--- src/rtl/mcycle_ctrl_pkg.sv ---
// rtl/mcycle_ctrl_pkg.sv - state, op and result-select encodings for the MUL/DIV sequencer
package mcycle_ctrl_pkg;

  typedef enum logic [1:0] {
    ST_IDLE  = 2'd0,
    ST_BUSY  = 2'd1,
    ST_DONE  = 2'd2,
    ST_DRAIN = 2'd3
  } mc_state_t;

  // Op[1] selects divide, Op[0] selects the unsigned variant
  localparam logic [1:0] OP_MUL  = 2'b00;
  localparam logic [1:0] OP_MULU = 2'b01;
  localparam logic [1:0] OP_DIV  = 2'b10;
  localparam logic [1:0] OP_DIVU = 2'b11;

  localparam logic RESSEL_LO = 1'b0;
  localparam logic RESSEL_HI = 1'b1;

endpackage

--- src/rtl/mcycle_ctrl_reuse_cache.sv ---
// rtl/mcycle_ctrl_reuse_cache.sv - last-completed operation tag compare and result store
module mcycle_ctrl_reuse_cache #(
  parameter int WIDTH = 32
) (
  input  logic             i_clk,
  input  logic             i_reset,
  input  logic             i_update,
  input  logic             i_clear,
  input  logic [1:0]       i_upd_op,
  input  logic [WIDTH-1:0] i_upd_operand1,
  input  logic [WIDTH-1:0] i_upd_operand2,
  input  logic [WIDTH-1:0] i_upd_result1,
  input  logic [WIDTH-1:0] i_upd_result2,
  input  logic [1:0]       i_lk_op,
  input  logic [WIDTH-1:0] i_lk_operand1,
  input  logic [WIDTH-1:0] i_lk_operand2,
  output logic             o_hit,
  output logic [WIDTH-1:0] o_result1,
  output logic [WIDTH-1:0] o_result2
);

  logic             r_valid;
  logic [1:0]       r_op;
  logic [WIDTH-1:0] r_operand1;
  logic [WIDTH-1:0] r_operand2;
  logic [WIDTH-1:0] r_result1;
  logic [WIDTH-1:0] r_result2;

  // Store the tag and both result halves of each completed op; a killed op invalidates the entry
  always_ff @(posedge i_clk) begin
    if (i_reset) begin
      r_valid    <= 1'b0;
      r_op       <= '0;
      r_operand1 <= '0;
      r_operand2 <= '0;
      r_result1  <= '0;
      r_result2  <= '0;
    end else if (i_clear) begin
      r_valid <= 1'b0;
    end else if (i_update) begin
      r_valid    <= 1'b1;
      r_op       <= i_upd_op;
      r_operand1 <= i_upd_operand1;
      r_operand2 <= i_upd_operand2;
      r_result1  <= i_upd_result1;
      r_result2  <= i_upd_result2;
    end
  end

  assign o_hit     = r_valid && (r_op == i_lk_op) && (r_operand1 == i_lk_operand1)
                     && (r_operand2 == i_lk_operand2);
  assign o_result1 = r_result1;
  assign o_result2 = r_result2;

endmodule

--- src/rtl/mcycle_ctrl.sv ---
// rtl/mcycle_ctrl.sv - EX-stage MUL/DIV sequencer; optional result reuse under MCYCLE_REUSE_EN
module mcycle_ctrl
  import mcycle_ctrl_pkg::*;
#(
  parameter int WIDTH = 32
) (
  input  logic             i_clk,
  input  logic             i_reset,
  input  logic             i_start,
  input  logic [1:0]       i_op,
  input  logic             i_result_sel,
  input  logic [WIDTH-1:0] i_operand1,
  input  logic [WIDTH-1:0] i_operand2,
  input  logic             i_flush,
  input  logic             i_hold,
  input  logic             i_mc_done,
  input  logic [WIDTH-1:0] i_mc_result1,
  input  logic [WIDTH-1:0] i_mc_result2,
  output logic             o_mc_start,
  output logic [1:0]       o_mc_op,
  output logic [WIDTH-1:0] o_mc_operand1,
  output logic [WIDTH-1:0] o_mc_operand2,
  output logic             o_stall,
  output logic [WIDTH-1:0] o_result,
  output logic             o_result_valid
);

  mc_state_t        r_state;
  logic             r_mc_start;
  logic [1:0]       r_mc_op;
  logic [WIDTH-1:0] r_mc_operand1;
  logic [WIDTH-1:0] r_mc_operand2;
  logic             r_result_sel;
  logic [WIDTH-1:0] r_res1;
  logic [WIDTH-1:0] r_res2;

  logic             w_hit;
  logic [WIDTH-1:0] w_hit_r1;
  logic [WIDTH-1:0] w_hit_r2;
  logic             w_req;
  logic             w_reuse;
  logic             w_issue;

  // A live request in IDLE either reuses the stored result or goes to the unit
  assign w_req   = (r_state == ST_IDLE) && i_start && !i_flush;
  assign w_reuse = w_req && w_hit;
  assign w_issue = w_req && !w_hit;

`ifdef MCYCLE_REUSE_EN
  logic w_done_entry;
  logic w_drain_entry;

  assign w_done_entry  = (r_state == ST_BUSY) && i_mc_done && !i_flush;
  assign w_drain_entry = (r_state == ST_BUSY) && i_flush && !i_mc_done;

  mcycle_ctrl_reuse_cache #(.WIDTH(WIDTH)) u_reuse (
    .i_clk          (i_clk),
    .i_reset        (i_reset),
    .i_update       (w_done_entry),
    .i_clear        (w_drain_entry),
    .i_upd_op       (r_mc_op),
    .i_upd_operand1 (r_mc_operand1),
    .i_upd_operand2 (r_mc_operand2),
    .i_upd_result1  (i_mc_result1),
    .i_upd_result2  (i_mc_result2),
    .i_lk_op        (i_op),
    .i_lk_operand1  (i_operand1),
    .i_lk_operand2  (i_operand2),
    .o_hit          (w_hit),
    .o_result1      (w_hit_r1),
    .o_result2      (w_hit_r2)
  );
`else
  assign w_hit    = 1'b0;
  assign w_hit_r1 = '0;
  assign w_hit_r2 = '0;
`endif

  // Sequencer: issue one op at a time, wait for done, present result, drain killed ops
  always_ff @(posedge i_clk) begin
    if (i_reset) begin
      r_state       <= ST_IDLE;
      r_mc_start    <= 1'b0;
      r_mc_op       <= '0;
      r_mc_operand1 <= '0;
      r_mc_operand2 <= '0;
      r_result_sel  <= 1'b0;
      r_res1        <= '0;
      r_res2        <= '0;
    end else begin
      r_mc_start <= 1'b0;
      case (r_state)
        ST_IDLE: begin
          if (w_issue) begin
            r_mc_start    <= 1'b1;
            r_mc_op       <= i_op;
            r_mc_operand1 <= i_operand1;
            r_mc_operand2 <= i_operand2;
            r_result_sel  <= i_result_sel;
            r_state       <= ST_BUSY;
          end
        end
        ST_BUSY: begin
          if (i_mc_done && i_flush) begin
            r_state <= ST_IDLE;
          end else if (i_mc_done) begin
            r_res1  <= i_mc_result1;
            r_res2  <= i_mc_result2;
            r_state <= ST_DONE;
          end else if (i_flush) begin
            r_state <= ST_DRAIN;
          end
        end
        ST_DONE: begin
          if (i_flush || !i_hold) begin
            r_state <= ST_IDLE;
          end
        end
        ST_DRAIN: begin
          if (i_mc_done) begin
            r_state <= ST_IDLE;
          end
        end
        default: r_state <= ST_IDLE;
      endcase
    end
  end

  // Stall covers the issue cycle, the whole busy window, and a new op waiting out a drain
  always_comb begin
    o_stall = 1'b0;
    case (r_state)
      ST_IDLE:  o_stall = w_issue;
      ST_BUSY:  o_stall = !i_flush;
      ST_DONE:  o_stall = 1'b0;
      ST_DRAIN: o_stall = i_start && !i_flush;
      default:  o_stall = 1'b0;
    endcase
  end

  // Result is the selected half of the captured or reused pair, zero when not valid
  always_comb begin
    o_result_valid = 1'b0;
    o_result       = '0;
    if (r_state == ST_DONE) begin
      o_result_valid = 1'b1;
      o_result       = (r_result_sel == RESSEL_HI) ? r_res2 : r_res1;
    end else if (w_reuse) begin
      o_result_valid = 1'b1;
      o_result       = (i_result_sel == RESSEL_HI) ? w_hit_r2 : w_hit_r1;
    end
  end

  assign o_mc_start    = r_mc_start;
  assign o_mc_op       = r_mc_op;
  assign o_mc_operand1 = r_mc_operand1;
  assign o_mc_operand2 = r_mc_operand2;

endmodule

--- config.mk ---
export PLATFORM = asap7
export DESIGN_NAME = mcycle_ctrl
export DESIGN_NICKNAME = d
export VERILOG_FILES = /design/src/rtl/mcycle_ctrl_pkg.sv /design/src/rtl/mcycle_ctrl_reuse_cache.sv /design/src/rtl/mcycle_ctrl.sv
export SDC_FILE = /design/constraint.sdc
export NUM_CORES = 1
export LEC_CHECK = 0
export BUFFER_PORTS_ARGS = -buffer_cell BUFx2_ASAP7_75t_R
export CAP_MARGIN = 25
export CORE_UTILIZATION = 45
export CORNER = TC
export CTS_CLUSTER_DIAMETER = 30
export DETAILED_ROUTE_END_ITERATION = 8
export GPL_ROUTABILITY_DRIVEN = 0
export PLACE_DENSITY = 0.82
export SLEW_MARGIN = 10
export SYNTH_ARGS = -nofsm -noshare
export SYNTH_HDL_FRONTEND = slang
export SYNTH_SLANG_ARGS = --single-unit
--- constraint.sdc ---
# times in ps, capacitances in fF
create_clock -name i_clk -period 340 [get_ports i_clk]
set_input_delay 34 -clock i_clk [delete_from_list [all_inputs] [get_ports i_clk]]
set_output_delay 34 -clock i_clk [all_outputs]
set_load 3 [all_outputs]
* After elaboration in Yosys (flattened, before gate mapping)
Index checks and enable logic that the tools add are counted.
** Operators by class
- Bitwise logic cells :: 2
- Equal/unequal tests :: 7
- Multiplexer cells :: 12
- Reductions and logical operators :: 12
** Operator list (count)
- $mux 32 :: 2
- $mux 2 :: 6
- $pmux 2 s4 :: 1
- $ne 2x2->1 const B :: 3
- $eq 2x2->1 const B :: 2
- $logic_and 1x1->1 :: 4
- $ne 4x4->1 const B :: 1
- $pmux 1 s4 :: 1
- $reduce_and 4->1 :: 1
- $reduce_and 3->1 :: 1
- $eq 2x1->1 const B :: 1
- $logic_not 1->1 :: 2
- $logic_not 2->1 :: 1
- $mux 1 :: 2
- $not 1->1 :: 2
- $reduce_and 2->1 :: 1
- $reduce_or 2->1 :: 1
- $logic_or 1x1->1 :: 1
** Storage, ports and cells
- Bits in registers :: 134
- Logic and storage cells :: 41
- Input port bits :: 137

* Longest topological paths before layout
Gate-level depths: netlist of run 1.
- Depth in word-level cells :: 5
- Depth in mapped cells :: 7
- Depth with buffers taken out :: 3

* Worst setup path before layout of run 1
OpenSTA, ideal clock, no wires.
- Kind :: register to output
- Start point :: reg r_state[1]
- End point :: out o_result[21]
- Data arrival time :: 209.1 ps
- Slack :: 96.9 ps
- Stages on the path, launching flop included :: 6
- Required time :: 306.0 ps
- Cell sequence :: DFFHQNx1 INVx2 BUFx3 AND2x2 BUFx3 OA211x2
** Between the ends
- Longest elaborated chain between the ends :: 2
** Ends and longest elaborated chain
- from (decl) :: line mcycle_ctrl.sv:28 : mc_state_t r_state;
- from (signal assigned) :: line mcycle_ctrl.sv:82 : r_state <= ST_IDLE;
- from (signal assigned) :: line mcycle_ctrl.sv:100 : r_state <= ST_BUSY;
- from (signal assigned) :: line mcycle_ctrl.sv:105 : r_state <= ST_IDLE;
- $eq 2x2->1 :: line mcycle_ctrl.sv:145 : if (r_state == ST_DONE) begin
- $mux 32 :: line mcycle_ctrl.sv:145
- to (decl) :: line mcycle_ctrl.sv:24 : output logic [WIDTH-1:0] o_result,
Every way passes these cells.

* Worst setup path after layout of run 1
- Start point :: reg r_result_sel
- End point :: out o_result[27]
** Between the ends
- Longest elaborated chain between the ends :: 2
** Ends and longest elaborated chain
- from (decl) :: line mcycle_ctrl.sv:33 : logic r_result_sel;
- from (signal assigned) :: line mcycle_ctrl.sv:99 : r_result_sel <= i_result_sel;
- $mux 32 :: line mcycle_ctrl.sv:147 : o_result = (r_result_sel == RESSEL_HI) ? r_res2 : r_res1;
- $mux 32 :: line mcycle_ctrl.sv:145
Every way passes these cells.

==> flow_metrics.tcl, run 1 <==
set metrics [dict create \
    crit_path_end_kind "output port" \
    fin_tns_setup_ps 0 \
    core_region_area_um2 214 \
    cts_buffers 17 \
    fin_worst_skew_ps 5.71 \
    via_per_inst 7.47 \
    status "completed" \
    synth-simple-area-share_pct 19.1 \
    synthCells 772 \
    final_area_um2 122 \
    rows 54 \
    drive_above_1_share_pct 44.2 \
    multiInputGateArea_um2 42.3 \
    synth_comb_area_leader "compound AO/OA/AOI/OAI gates" \
    vias 8374 \
    cts_sinks 134 \
    critPathRequiredTime_ps 306 \
    dp_hpwl_um 1550 \
    synth_nets 909 \
    report.final.slew_viol_count 0 \
    period_share_pct 95.2 \
    antenna_left 0 \
    grt_usage_pct 10.4 \
    wl_per_cell_um 2.20 \
    period_needed_ps 324 \
    synth_compound_area_share_pct 23.8 \
    first_pass_iters 4 \
    maxCapViolations 0 \
    portBuffers 237 \
    crit_fanout 47 \
    clk_path_buf_depth 2 \
    drt_iter0_drc 288 \
    htreeDepth 4 \
    die_w_um 16.8 \
    mostFrequentLayoutCells "292 x BUFx2, 199 x INVx1, 131 x DFFHQNx1" \
    final_common_cell "BUFx2" \
    wl_um 2460 \
    synth_area_um2 98.0 \
    start_kind "flip-flop" \
    clk_pin_slew_worst_paths_ps 15 \
    io_pins 238 \
    slew_headroom_pct 30.7 \
    finalSetupViolCount 0 \
    fill_cells 1021 \
    drcViolationCount 0 \
    layout.nets 1137 \
    ir_drop_v 0.00345 \
    grt_pass1_vias 7608 \
    dpl_cell_area_um2 112 \
    avgSynthCellArea_um2 0.127 \
    ys_ff_latch 134 \
    areaGrowthSynthToFinish_pct 24.2 \
    max_freq_mhz 3090 \
    clk_latency_ps 83 \
    hold_viol_final 0 \
    yosys.area_share.adder_pct 0.134 \
    overflow 0 \
    regArea_um2 39.1 \
    cp.arrival_ps 290 \
    die_y_um 16.8 \
    start_util_pct 45.8 \
    clockRootBuffer "BUFx4" \
    dieArea_um2 281 \
    ys_seq_area_share_pct 39.9 \
    hp-class "in -> reg" \
    yosys_warnings 1 \
    crit_type "reg -> out" \
    rsz0062_at_grt "false" \
    tightestPinTransition_ps 222 \
    grt_pass1_wl_um 3850 \
    leakage_uw 0.105 \
    p_per_area_nw_per_um2 9790 \
    cts_tree "done" \
    antenna_cells 0 \
    grt_max_degree 73 \
    synth-xor-area-share_pct 0 \
    yosysUniqueCellTypes 21 \
]
cell families after synthesis:
logic type / after synthesis
AO/OA/AOI/OAI: 166
adder cells (fa/ha/maj): 1
buffers and inverters: 301
flip-flops: 134
AND/OR/NAND/NOR: 170
synth_stat cells, drive strengths merged:
| cell | n | area [um^2] |
|---|---|---|
| AOI211 | 67 | 11.7 |
| DFFHQN | 134 | 39.1 |
| AND5 | 67 | 7.81 |
| OR4 | 1 | 0.102 |
| AOI21 | 1 | 0.117 |
| OA211 | 97 | 11.3 |
| NAND2 | 32 | 2.80 |
| AND2 | 2 | 0.175 |
| OR5 | 64 | 7.46 |
| OA31 | 1 | 0.219 |
| INV | 204 | 8.97 |
| NOR2 | 1 | 0.0875 |
| AND4 | 2 | 0.204 |
| MAJ | 1 | 0.131 |
| OR2 | 1 | 0.0875 |
| BUF | 97 | 7.73 |
through the flow:
| stage | power, uW | std cells | utilization, % | hold WS (ps) | setup WS, ps |
|---|---|---|---|---|---|
| floorplan | 655 | 772 | - | 48.0 | 96.9 |
| global placement | 705 | 1033 | 52.4 | 58.2 | 55.7 |
| detailed placement | 705 | 1033 | 52.4 | 58.1 | 48.6 |
| CTS | 1190 | 1103 | 56.2 | 0.218 | 19.9 |
| global route | 1220 | 1121 | 56.9 | 0.00816 | 5.17 |
| finish | 1190 | 1121 | 56.9 | 2.56 | 16.2 |
sequential cells by signal, summed over array words and instances (netlist names):
signal / flops
o_mc_operand1: 32
r_res2: 32
r_res1: 32
o_mc_op: 2
o_mc_operand2: 32
o_mc_start: 1
r_result_sel: 1
r_state: 2
final cells by class:
| class | instances | area share, % |
|---|---|---|
| multi-input combinational | 337 | 34.7 |
| sequential | 134 | 32.1 |
| timing repair buffer | 306 | 18.7 |
| inverter | 204 | 7.41 |
| clock buffer | 24 | 3.81 |
| tap | 108 | 2.59 |
| clock inverter | 8 | 0.575 |
timing repair:
action,in CTS,in global routing
hold buffers,37,18
endpoints found under the hold margin,36,18
setup buffers,1,0
gates resized for setup,2,0
endpoints found under the setup margin,33,0
worst max-delay path, cell delays in order (launching register included):
cell and delay (ps):
DFFHQNx2 62, BUFx6f 33, NAND2x1 33, OA211x2 30
BUFx2 24
routing by layer:
layer,wire (um),up-vias,global-route usage [%]
M7,0,-,0
M6,0,0,0
M5,109,0,3.39
M4,395,127,5.99
M3,1070,737,17.5
M2,885,4297,24.7
M1,-,3213,-
path summary, 6_finish.rpt:
kind,startpoint,cells after the start,slack (ps),to
hold / removal,i_operand1[10],4,3,o_mc_operand1[10]
setup reg to reg,r_state[0],3,58,r_res1[9]
setup / recovery,r_result_sel,4,16,o_result[27]
hold reg to reg,o_mc_operand1[16],1,58,o_mc_operand1[16]
where the power goes:
part	switching [uW]	internal, uW	leakage (uW)
Clock	199	289	0.00766
Combinational	105	81.5	0.0677
Sequential	15.1	502	0.0300
Total	320	873	0.105
No activity file was read; power rests on OpenSTA's default activity.
==> run 2, diff against run 1 <==
==> constraint.sdc (replaced) <==
# times in ps, capacitances in fF
create_clock -name i_clk -period 330 [get_ports i_clk]
set_input_delay 33 -clock i_clk [delete_from_list [all_inputs] [get_ports i_clk]]
set_output_delay 33 -clock i_clk [all_outputs]
set_load 3 [all_outputs]
==> run 2 against run 1 <==
Compared with the run above: non-clock buffer count increased by 7; sequential power increased by 3%; final area increased by 2.4%; core utilization increased by 1.4 points; final cell count increased by 0.62%; the run now ends with setup timing unresolved; sequential share of layout area decreased by 0.75 points; highest routed layer unchanged; critical path depth unchanged.
==> flow_metrics.tcl, run 2 (synthesized netlist as in run 1, its figures left out) <==
set metrics [dict create \
    tightestPinTransition_ps 231 \
    dp_slack_ps 39.7 \
    antenna_cells 0 \
    finalSetupViolCount 13 \
    grt_usage_pct 10.6 \
    drcViolationCount 0 \
    dp_hpwl_um 1550 \
    period_share_pct 103 \
    antenna_left 0 \
    drive_above_1_share_pct 45.2 \
    start_util_pct 45.8 \
    final.setup.worst_slack_ps -8.81 \
    dr_wl_m4_um 398 \
    clk_pin_slew_worst_paths_ps 16 \
    max_stage_delay_ps 62 \
    overflow 0 \
    grt_pass1_wl_um 3900 \
    start_kind "flip-flop" \
    crit_path_end_kind "output port" \
    cp_slowest_cell "DFFHQNx2" \
    first_pass_iters 4 \
    clockRootBuffer "BUFx4" \
    portBuffers 237 \
    fill_cells 1009 \
    p_per_area_nw_per_um2 11100 \
    hold_viol_final 0 \
    cts_sinks 134 \
    rsz0062_at_grt "true" \
    grt_pass1_vias 7667 \
    wl_m3_um 1100 \
    fin_tns_setup_ps -55.9 \
    die_y_um 16.8 \
    clk_path_buf_depth 2 \
    layout.nets 1144 \
    final_area_um2 125 \
    path_buf_inv 2 \
    highest-signal-layer "M5" \
    dieArea_um2 281 \
    violations "setup timing" \
    areaGrowthSynthToFinish_pct 27.2 \
    cts_buffers 17 \
    crit_type "reg -> out" \
    mostFrequentLayoutCells "299 x BUFx2, 199 x INVx1, 131 x DFFHQNx1" \
    report.final.slew_viol_count 0 \
    period_needed_ps 339 \
    hp-class "in -> reg" \
    critPathRequiredTime_ps 297 \
    via_per_inst 7.55 \
    ir_drop_v 0.00390 \
    m2_length_um 895 \
    power_uw 1380 \
    io_pins 238 \
    regArea_um2 39.1 \
    clk_latency_ps 82 \
    status "complete, but fails checks" \
    vias 8515 \
    final_common_cell "BUFx2" \
    multiInputGateArea_um2 42.7 \
    wl_per_cell_um 2.23 \
    wl_um 2520 \
    leakage_uw 0.110 \
    slew_headroom_pct 27.8 \
    crit_chain "BUFx6f, NAND2x1, OA211x2, BUFx2" \
    cp.arrival_ps 306 \
    drt_iter0_drc 295 \
    crit_fanout 48 \
    rows 54 \
    htreeDepth 4 \
    max_freq_mhz 2950 \
    die_w_um 16.8 \
    fin_worst_skew_ps 4.24 \
    core_region_area_um2 214 \
    cts_tree "done" \
    maxCapViolations 0 \
    cp_top_family "flip-flops" \
    dpl_cell_area_um2 112 \
    grt_max_degree 134 \
]
-- run 2: timing repair --
item,CTS,global route
setup buffers,1,0
gates cloned,0,0
gates resized for setup,2,7
endpoints found under the setup margin,33,32
pin swaps,0,2
hold buffers,39,24
hold endpoints to repair,38,24
-- run 2: layer usage --
layer  GRT usage (%)  up-vias
M1                 -     3227
M2              24.3     4362
M3              18.6      795
M4              5.88      131
M5              3.67        0
M6                 0        0
M7                 0        -
-- run 2: power by group --
group          switching (uW)  internal, uW
combinational             110          86.5
clock                     217           434
sequential               15.9           517
total                     343          1040
-- run 2: cell type report --
class                           count  share of cell area [%]
Timing Repair Buffer              313                    18.7
Sequential cell                   134                    31.4
Clock inverter                      6                   0.643
Multi-Input combinational cell    337                    34.2
Clock buffer                       26                    5.23
Tap cell                          108                    2.53
Inverter                          204                    7.24
-- run 2: worst reg2reg max path, stage by stage, from the launching register on --
cell and delay, ps:
DFFHQNx3 78, BUFx6f 51, OR5x1 126, OA211x2 38
-- run 2: stage by stage --
stage                     util [%]  hold slack [ps]  std cells
after floorplan                  -             47.0        772
after CTS                     57.2            0.155       1104
after global routing          58.2          0.00300       1128
after detailed placement      52.4             58.0       1032
after global placement        52.4             58.4       1032
final                         58.2             2.41       1128
-- run 2: final timing paths --
kind	startpoint	endpoint	slack (ps)	cells after the start
worst max-delay path	r_result_sel	o_result[29]	-9	4
worst max register to register	r_state[0]	r_res1[7]	29	3
worst min register to register	o_mc_operand1[16]	o_mc_operand1[16]	58	1
worst min-delay path	i_operand1[11]	o_mc_operand1[11]	2	4
